## config.mk

```make
export PLATFORM = asap7
export DESIGN_NAME = hex_ascii_streamer
export DESIGN_NICKNAME = d
export VERILOG_FILES = /design/src/rtl/hex_ascii_streamer.sv
export SDC_FILE = /design/constraint.sdc
export NUM_CORES = 1
export LEC_CHECK = 0
export CORE_ASPECT_RATIO = 0.5
export CORE_UTILIZATION = 60
export CORNER = BC
export CTS_CLUSTER_DIAMETER = 8
export DETAILED_ROUTE_END_ITERATION = 8
export DONT_BUFFER_PORTS = 1
export PLACE_DENSITY = 0.88
export SYNTH_ARGS = -nofsm -noshare
export SYNTH_HDL_FRONTEND = slang
export SYNTH_SLANG_ARGS = --single-unit
```

## constraint.sdc

```tcl
# times in ps, capacitances in fF
create_clock -name clk -period 470 [get_ports clk]
set_clock_uncertainty 20 [all_clocks]
set_input_delay 94 -clock clk [delete_from_list [all_inputs] [get_ports clk]]
set_output_delay 94 -clock clk [all_outputs]
set_load 0.5 [all_outputs]
```

## src/rtl/hex_ascii_streamer.sv

```systemverilog
// hex_ascii_streamer: prints a hex word as a valid/ready ASCII character stream
// with optional "0x" prefix, CR/LF terminator, lowercase digits and leading-zero suppression.
module hex_ascii_streamer #(
    parameter int DATA_W      = 32,
    parameter int LOWERCASE   = 0,
    parameter int PREFIX_EN   = 1,
    parameter int TERM_EN     = 1,
    parameter int SUPPRESS_LZ = 0
) (
    input  logic              clk,
    input  logic              rst,
    input  logic              in_valid,
    output logic              in_ready,
    input  logic [DATA_W-1:0] in_data,
    output logic              out_valid,
    input  logic              out_ready,
    output logic [7:0]        out_char,
    output logic              out_last,
    output logic              busy
);
    localparam int N  = DATA_W / 4;
    localparam int IW = N > 1 ? $clog2(N) : 1;

    typedef enum logic [2:0] {IDLE, PFX0, PFX1, DIGITS, CR, LF} state_t;

    state_t            state, state_n, first, after;
    logic [DATA_W-1:0] data, data_n;
    logic [IW-1:0]     idx, idx_n, start;
    logic [3:0]        nib;
    logic [7:0]        digit, char_n;
    logic              last_n, accept, adv;

    assign first     = PREFIX_EN != 0 ? PFX0 : DIGITS;
    assign after     = TERM_EN != 0 ? CR : IDLE;
    assign in_ready  = state == IDLE && !rst;
    assign out_valid = state != IDLE;
    assign busy      = out_valid;
    assign accept    = in_valid && in_ready;
    assign adv       = out_valid && out_ready;

    // Highest nonzero nibble wins; an all-zero word still prints its LS digit.
    always_comb begin
        start = SUPPRESS_LZ != 0 ? '0 : IW'(N - 1);
        if (SUPPRESS_LZ != 0)
            for (int i = 0; i < N; i++)
                if (in_data[4*i +: 4] != 4'h0) start = IW'(i);
    end

    always_comb begin
        state_n = state;
        data_n  = data;
        idx_n   = idx;
        case (state)
            IDLE:    if (accept) begin
                         state_n = first;
                         data_n  = in_data;
                         idx_n   = start;
                     end
            PFX0:    if (adv) state_n = PFX1;
            PFX1:    if (adv) state_n = DIGITS;
            DIGITS:  if (adv) begin
                         if (idx == '0) state_n = after;
                         else idx_n = idx - 1'b1;
                     end
            CR:      if (adv) state_n = LF;
            LF:      if (adv) state_n = IDLE;
            default: state_n = IDLE;
        endcase
        // The output character is registered from the next state so it holds while stalled.
        nib    = 4'(data_n >> {idx_n, 2'b00});
        digit  = nib < 4'd10 ? 8'h30 + 8'(nib) : (LOWERCASE != 0 ? 8'h57 : 8'h37) + 8'(nib);
        char_n = state_n == PFX0   ? 8'h30 :
                 state_n == PFX1   ? 8'h78 :
                 state_n == DIGITS ? digit :
                 state_n == CR     ? 8'h0D :
                 state_n == LF     ? 8'h0A : 8'h20;
        last_n = state_n == LF || (state_n == DIGITS && idx_n == '0 && TERM_EN == 0);
    end

    always_ff @(posedge clk) begin
        if (rst) begin
            state    <= IDLE;
            data     <= '0;
            idx      <= '0;
            out_char <= 8'h20;
            out_last <= 1'b0;
        end else begin
            state    <= state_n;
            data     <= data_n;
            idx      <= idx_n;
            out_char <= char_n;
            out_last <= last_n;
        end
    end
endmodule

```

==> results.toml, run 1 <==
[outcome]
status = "finished, final reports clean"

[die]
initial_core_util_pct = 61.57
die_h_um = 7.525
core_area_um2 = 59.49
dieArea_um2 = 98.19
rows = 20
ios = 48
die_w_um = 13.05

[setup_path]
critPathLaunchType = "flip-flop"
arrival_ps = 387
crit_fanout = 56
crit_required_ps = 493
critPathKind = "reg2reg"
worstSetupEndpointType = "flip-flop"
r2r_slack_ps = 106

[route]
via_per_inst = 8.042
num_vias = 2517
ant_nets = 0
drc_errors = 0
drt_iter0_drc = 72
avgRoutedWirePerCell_um = 2.089
routed_wl_um = 654
drtPass1Iterations = 4

[synthesis]
synthMostInstantiatedCell = "DFFHQNx1"
synth_seq_cells = 46
ys_warn_count = 1
syn-num-nets = 319
ys_types = 34
synth_comb_area_leader = "simple AND/OR/NAND/NOR gates"
syn_avg_cell_area_um2 = 0.1294
synth_compound_area_share_pct = 25.28
synthArstFlopShare_pct = 0
syn_area_um2 = 36.63
post_synth_and_or_nand_nor_area_fraction_pct = 29.02
synth_commonest_cells = "46 x DFFHQNx1, 41 x NAND2x1, 35 x OA211x2"
synth_fa_ha_area_share_pct = 0
ys.flop_type = "DFFHQNx1"
synth_top_area_share_pct = 36.62
synth_xor_area_share_pct = 0.9554
synth_top_area_cell = "DFFHQNx1"
synth.area.top_cells = "DFFHQNx1 37%, OA211x2 11%, NAND2x1 9.8%"
netlist_instances = 283
ys_seq_area_share_pct = 36.62

[power]
p_leak_uw = 0.02352
fin_total_pwr_uw = 348.9
p_per_area_nw_per_um2 = 9418
max-vdd-ir-drop_mv = 4.514

[clock_tree]
clk_pin_slew_ps = 21
cts_tree = "done"
cts-buffers-inserted = 5
clock_path_buffers = 2
insertion_delay_ps = 44
cts_setup_buffers = 0
cts_hold_buffers = 0
cts_root_buffer = "BUFx4"
cts_max_level = 2
clock-sinks = 46
cts_resized = 0

[grt]
grt_pass1_wl_um = 1052
grt_pass1_vias = 2270
grt_start_max_net_pins = 57
overflow = 0
grt_usage_pct = 8.236

[placed_design]
routabilityCongestion = 0.5385
dp_cells = 305
hpwl_um = 471.6
port_buffers = 0

[cells_and_area]
final_cells = 313
layout-drive-gt1-share_pct = 31.14
nets = 308
syn_to_final_growth_pct = 1.154
regArea_um2 = 13.41
nFillCells = 295
multi_input_area_um2 = 20.24
antenna_cells = 0

[timing]
max-slew-margin-rel_pct = 57.74
fmax_mhz = 2749
finalCriticalPeriod_ps = 363.8
post-route-period-util_pct = 77.40
drv_slew = 0
hold_ws_ps = 21.58
setup_tns_ps = 0
hold_viol = 0
rsz0062_at_grt = "false"
worst_pin_slew_ps = 135.2
setup_viol = 0

[flow_run]
maxCapViolCount = 0

[min_path]
hold_path_class = "in2reg"
## area by class of cell
type	instances	share of cell area (%)
Clock buffer	7	2.204
Clock inverter	1	0.2755
Inverter	24	2.952
Multi-Input combinational cell	192	54.62
Sequential cell	46	36.21
Tap cell	40	3.148
Tie cell	1	0.1181
Timing Repair Buffer	2	0.4723
## through the flow
step / utilization [%] / cell area, um2 / setup WS, ps
2_1_floorplan: - / 36.63 / 118.6
3_3_place_gp: 60.74 / 36.13 / 111.8
3_5_place_dp: 60.74 / 36.13 / 105.1
4_1_cts: 62.28 / 37.05 / 111.6
5_1_grt: 62.28 / 37.05 / 93.45
6_report: 62.28 / 37.05 / 106.2
## report_power, final
group	leakage (uW)	internal (uW)	switching (uW)	total [uW]
Sequential	0.00746	160	7.37	168
Combinational	0.0153	42.9	44.0	87.0
Clock	0.000734	44.4	49.9	94.3
## cell usage in the layout (no fill, tap or decap), drive strengths merged, types with 7 or more instances in the layout
cell type,count
AND2,13
AND3,22
AO21,10
AOI21,7
BUF,9
DFFHQN,46
INV,25
NAND2,42
NOR2,9
OA21,7
OA211,35
OR4,12
## critical path, cell delays in order, from the launching register on
cell,delay [ps]
DFFHQNx1,62
AND3x4,31
INVx4,6
OR3x1,22
BUFx3,41
OA211x2,56
OA221x2,26
OA211x2,27
XNOR2x1,16
OA211x2,25
OA21x2,17
## worst paths after layout
| check | depth (start not counted) | start | endpoint |
|---|---|---|---|
| worst max-delay path | 10 | state[2] | out_char[1] |
| worst min-delay path | 1 | rst | data[28] |
| worst max register to register | 10 | state[2] | out_char[1] |
| worst min register to register | 2 | data[29] | data[29] |
## logic make-up after synthesis
family	count (synthesis)
buffers and inverters	44
AO/OA/AOI/OAI	74
AND/OR/NAND/NOR	116
XOR/XNOR	2
other	1
flip-flops	46
## metal layers
layer / track usage (%) / part of all wire (%) / vias to the layer above / routed length (um)
M1: - / - / 968 / -
M2: 19.37 / 36 / 1311 / 238
M3: 14.02 / 44 / 207 / 287
M4: 4.043 / 14 / 31 / 92
M5: 3.599 / 5.5 / 0 / 36
M6: 0 / 0 / 0 / 0
M7: 0 / 0 / - / 0
## registers in the layout (all words and copies together), names as in the netlist
register and cells:
data 32, idx 3, out_char 7, state 3
out_last 1
Note: power is estimated with default switching activity, not from simulation.
==> run 2: changes to the inputs <==
--- a/config.mk
+++ b/config.mk
@@ -6,7 +6,7 @@
 export NUM_CORES = 1
 export LEC_CHECK = 0
 export CORE_ASPECT_RATIO = 0.5
-export CORE_UTILIZATION = 60
+export CORE_UTILIZATION = 57
 export CORNER = BC
 export CTS_CLUSTER_DIAMETER = 8
 export DETAILED_ROUTE_END_ITERATION = 8
==> constraint.sdc (replaced) <==
# times in ps, capacitances in fF
create_clock -name clk -period 310 [get_ports clk]
set_clock_uncertainty 20 [all_clocks]
set_input_delay 62 -clock clk [delete_from_list [all_inputs] [get_ports clk]]
set_output_delay 62 -clock clk [all_outputs]
set_load 0.5 [all_outputs]
==> results.toml, run 2 (synthesis results as in run 1) <==
[timing]
post-route-period-util_pct = 98.30
max-slew-margin-rel_pct = 71.55
setup_tns_ps = 0
hold_viol = 0
rsz0062_at_grt = "false"
worst_pin_slew_ps = 91.05
setup_viol = 0
final.setup.worst_slack_ps = 5.272
fmax_mhz = 3282
finalCriticalPeriod_ps = 304.7
drv_slew = 0

[power]
max-vdd-ir-drop_mv = 8.995
clock_power_share_pct = 28.4
p_int_uw = 401.9
seqPwrFrac_pct = 45.7
p_per_area_nw_per_um2 = 14260
power.switching_uw = 154.2
p_leak_uw = 0.02575
fin_total_pwr_uw = 556.1
switching_share_pct = 27.72
comb_power_share_pct = 25.9

[clock_tree]
cts_resized = 0
cts-buffers-inserted = 5
cts_root_buffer = "BUFx4"
insertion_delay_ps = 43
clock_path_buffers = 2
cts_setup_buffers = 0
clk_pin_slew_ps = 19
cts_max_level = 2
cts_hold_buffers = 2
cts_tree = "done"
clock-sinks = 46

[route]
avgRoutedWirePerCell_um = 2.052
num_vias = 2546
drt-m2-wl_um = 243
routed_wl_um = 677
ant_nets = 0
wl_m3_um = 301
wl_m4_um = 97
via_per_inst = 7.715
drc_errors = 0
drt_iter0_drc = 70
drtPass1Iterations = 4

[cells_and_area]
syn_to_final_growth_pct = 6.449
layout-drive-gt1-share_pct = 35.52
regMostFlops = "data"
nets = 326
final_common_cell = "DFFHQNx1"
antenna_cells = 0
top_regs = "data x32, out_char x7"
largest_reg_flops = 32
most-common-layout-cells = "46 x DFFHQNx1, 41 x NAND2x1, 35 x OA211x2"

[setup_path]
critPathKind = "reg2reg"
crit_fanout = 6
worstSetupEndpointType = "flip-flop"
arrival_ps = 328
crit_required_ps = 333
critPathLaunchType = "flip-flop"

[placed_design]
hpwl_um = 518.4
post-place-ws_ps = 5.887
port_buffers = 0
routabilityCongestion = 0.5485

[flow_run]
maxCapViolCount = 0

[die]
initial_core_util_pct = 60.10
dieArea_um2 = 102.3
rows = 20
die_w_um = 13.34
die_h_um = 7.668
core_area_um2 = 60.94
ios = 48

[min_path]
hold_path_class = "in2reg"

[grt]
grt_pass1_wl_um = 1105
grt_start_max_net_pins = 41
grt_pass1_vias = 2443
grt_usage_pct = 8.320
overflow = 0

[outcome]
status = "finished, final reports clean"
-- run 2: worst paths after layout --
| path | from | end | slack (ps) | cells past startpoint |
|---|---|---|---|---|
| max | state[0] | out_char[0] | 5 | 9 |
| min | in_data[29] | data[29] | 3 | 2 |
| max reg2reg | state[0] | out_char[0] | 5 | 9 |
| min reg2reg | data[4] | data[4] | 26 | 2 |
-- run 2: power by group through the flow --
stage	clock [uW]	combinational, uW	sequential [uW]
floorplan	0	129	261
global placement	0	138	263
detailed placement	0	140	263
CTS	159	143	254
global route	165	149	255
finish	158	144	254
-- run 2: critical path: stages (launching register included) --
cell      delay, ps
DFFHQNx1         52
OR2x2            24
OR5x1            43
OA211x2          36
BUFx3            21
OR4x1            25
AND4x2           20
AO21x2           26
XNOR2x1          17
AO22x2           19
-- run 2: through the flow --
| step | area, um2 | util, % | hold WS (ps) | std cells |
|---|---|---|---|---|
| 4_1_cts | 38.91 | 63.85 | 0.4808 | 329 |
| 6_report | 38.99 | 63.97 | 2.714 | 330 |
| 3_5_place_dp | 37.75 | 61.94 | 25.21 | 320 |
| 3_3_place_gp | 37.75 | 61.94 | 25.16 | 320 |
| 2_1_floorplan | 36.73 | - | 24.27 | 283 |
| 5_1_grt | 38.99 | 63.97 | 1.647 | 330 |
-- run 2: final cells by class --
class,instances,area (um2)
Clock buffer,7,1.021
Tie cell,1,0.04374
Multi-Input combinational cell,192,20.24
Sequential cell,46,13.41
Inverter,24,1.108
Tap cell,40,1.166
Fill cell,293,21.96
Timing Repair Buffer,20,1.997
-- run 2: routing by layer --
layer	GRT usage, %	share of wire, %	vias to the layer above
M1	-	-	1003
M4	4.040	14	31
M3	15.68	44	190
M7	0	0	-
M6	0	0	0
M5	3.263	5.2	0
M2	18.03	36	1322
==> run 3: changes to the inputs <==
--- a/config.mk
+++ b/config.mk
@@ -5,6 +5,7 @@
 export SDC_FILE = /design/constraint.sdc
 export NUM_CORES = 1
 export LEC_CHECK = 0
+export ABC_AREA = 1
 export CORE_ASPECT_RATIO = 0.5
 export CORE_UTILIZATION = 57
 export CORNER = BC
==> results.toml, run 3 <==
[die]
ios = 48
initial_core_util_pct = 60.54
core_area_um2 = 74.42
rows = 22
die_w_um = 14.57
dieArea_um2 = 120.7
die_h_um = 8.286

[route]
drtPass1Iterations = 4
drt-m2-wl_um = 285
num_vias = 2957
top_layer = "M5"
drc_errors = 0
wl_m3_um = 385
wl_m4_um = 73
ant_nets = 0
routed_wl_um = 779
avgRoutedWirePerCell_um = 1.708
drt_iter0_drc = 42
via_per_inst = 6.485

[timing]
hold_ws_ps = 7.352
worst_pin_slew_ps = 116.3
hold_viol = 0
fmax_mhz = 3252
max-slew-margin-rel_pct = 63.66
finalCriticalPeriod_ps = 307.5
setup_viol = 0
post-route-period-util_pct = 99.21
drv_slew = 0
rsz0062_at_grt = "true"

[synthesis]
ys.flop_type = "DFFHQNx1"
synth_comb_area_leader = "simple AND/OR/NAND/NOR gates"
ys_warn_count = 1
post_synth_and_or_nand_nor_area_fraction_pct = 43.98
ys_seq_area_share_pct = 29.77
netlist_instances = 390
synth_fa_ha_area_share_pct = 0
syn_avg_cell_area_um2 = 0.1155
synthArstFlopShare_pct = 0
synthMostInstantiatedCell = "NAND2x1"
syn_area_um2 = 45.05
ys_types = 26
synth.area.top_cells = "DFFHQNx1 30%, NAND2x1 20%, NOR2x1 12%"
synth_top_area_cell = "DFFHQNx1"
synth_commonest_cells = "104 x NAND2x1, 61 x NOR2x1, 53 x INVx1"
synth_top_area_share_pct = 29.77
synth_xor_area_share_pct = 0.3560
synth_compound_area_share_pct = 15.66
synth_seq_cells = 46
syn-num-nets = 426

[setup_path]
critPathTopFamily = "simple AND/OR/NAND/NOR gates"
crit_start = "state[2]"
crit_slowest_cell = "DFFHQNx2"
critPathCapture = "out_char[1]"
critPathKind = "reg2reg"
r2r_slack_ps = 2
reg2reg_from = "state[2]"
crit_required_ps = 323
rr_endpoint = "out_char[1]"
worstSetupEndpointType = "flip-flop"
r2r_cells = 16
arrival_ps = 321
crit_fanout = 7
slowest_delay_ps = 49
crit_chain = "BUFx6f > NAND2x2 > NOR2x2 > NAND3x2 > BUFx3 > NAND2x2 > NOR2x2 > BUFx6f > NOR2x1 > OAI21x1 > AOI21x1 > NOR2x2 > NAND2x2 > XOR2x2 > NAND2x1 > AOI21x1"
crit_buf_inv = 3
cp.depth = 16
critPathLaunchType = "flip-flop"

[clock_tree]
cts-buffers-inserted = 5
insertion_delay_ps = 43
clock-sinks = 46
clk_pin_slew_ps = 19
cts_root_buffer = "BUFx4"
cts_max_level = 2
cts_tree = "done"
clock_path_buffers = 2

[cells_and_area]
regMostFlops = "data"
syn_to_final_growth_pct = 8.641
nFillCells = 359
nets = 448
final_common_cell = "NAND2x1"
most-common-layout-cells = "101 x NAND2x1, 61 x NOR2x1, 52 x INVx1"
antenna_cells = 0
multi_input_area_um2 = 27.21
final_util_pct = 65.77
top_regs = "data x32, out_char x7"
largest_reg_flops = 32
regArea_um2 = 13.44
layout-drive-gt1-share_pct = 20.63

[power]
p_leak_uw = 0.03179
p_per_area_nw_per_um2 = 12960
max-vdd-ir-drop_mv = 5.681

[grt]
grt_usage_pct = 8.233
overflow = 0
grt_pass1_wl_um = 1291
grt_start_max_net_pins = 29
grt_pass1_vias = 2869

[placed_design]
routabilityCongestion = 0.5157
port_buffers = 0
hpwl_um = 589.5

[min_path]
hold_path_class = "in2reg"

[outcome]
status = "finished, final reports clean"

[flow_run]
maxCapViolCount = 0
## run 3: cell families (layout without fill, tap and decap cells)
kind of cell | Yosys count | in the layout
flops | 46 | 46
buf+inv | 75 | 97
simple gates | 205 | 205
compound gates | 62 | 62
xor+xnor | 1 | 1
other cells | 1 | 1
## run 3: metal layers
| metal | vias up | track usage, % |
|---|---|---|
| M1 | 1213 | - |
| M2 | 1556 | 18.01 |
| M3 | 153 | 16.51 |
| M4 | 35 | 2.659 |
| M5 | 0 | 2.862 |
| M6 | 0 | 0 |
| M7 | - | 0 |
## run 3: per-stage QoR
| step | setup slack [ps] | TNS (ps) | std cells | power, uW | instance area [um2] |
|---|---|---|---|---|---|
| floorplan | 3.336 | 0 | 390 | 448.0 | 45.05 |
| global placement | 0.8920 | 0 | 427 | 449.6 | 45.43 |
| detailed placement | -7.987 | -12.98 | 427 | 453.1 | 45.43 |
| CTS | 0.2066 | 0 | 440 | 613.7 | 46.98 |
| global route | -8.993 | -18.60 | 456 | 650.3 | 48.95 |
| finish | 2.457 | 0 | 456 | 634.1 | 48.95 |
## run 3: timing repair
item / CTS / global route
pin swaps: 1 / 14
setup endpoints to repair: 2 / 6
setup buffers: 5 / 15
endpoints found under the hold margin: 28 / 1
gates resized for setup: 1 / 8
hold buffers: 1 / 1
## run 3: how the worst min path moves through the flow
stage / startpoint / endpoint / slack, ps / cells past startpoint
finish: out_ready / out_last / 7 / 2
global route: out_ready / out_last / 6 / 2
global placement: data[12] / data[12] / 24 / 3
detailed placement: data[12] / data[12] / 25 / 3
CTS: in_data[12] / data[12] / 0.2 / 2
floorplan: data[12] / data[12] / 23 / 3
## run 3: area by class of cell
cell class | count | area share, %
timing repair buffer | 34 | 7.030
inverter | 56 | 5.124
tie | 1 | 0.08937
multi-input combinational | 268 | 55.59
sequential | 46 | 27.47
tap | 44 | 2.621
clock buffer | 7 | 2.085
## run 3: report_power, final
part / internal [uW] / switching, uW / total, uW
Combinational: 82.6 / 138 / 221
Clock: 85.8 / 74.1 / 160
Sequential: 245 / 8.45 / 253
Total: 413 / 221 / 634
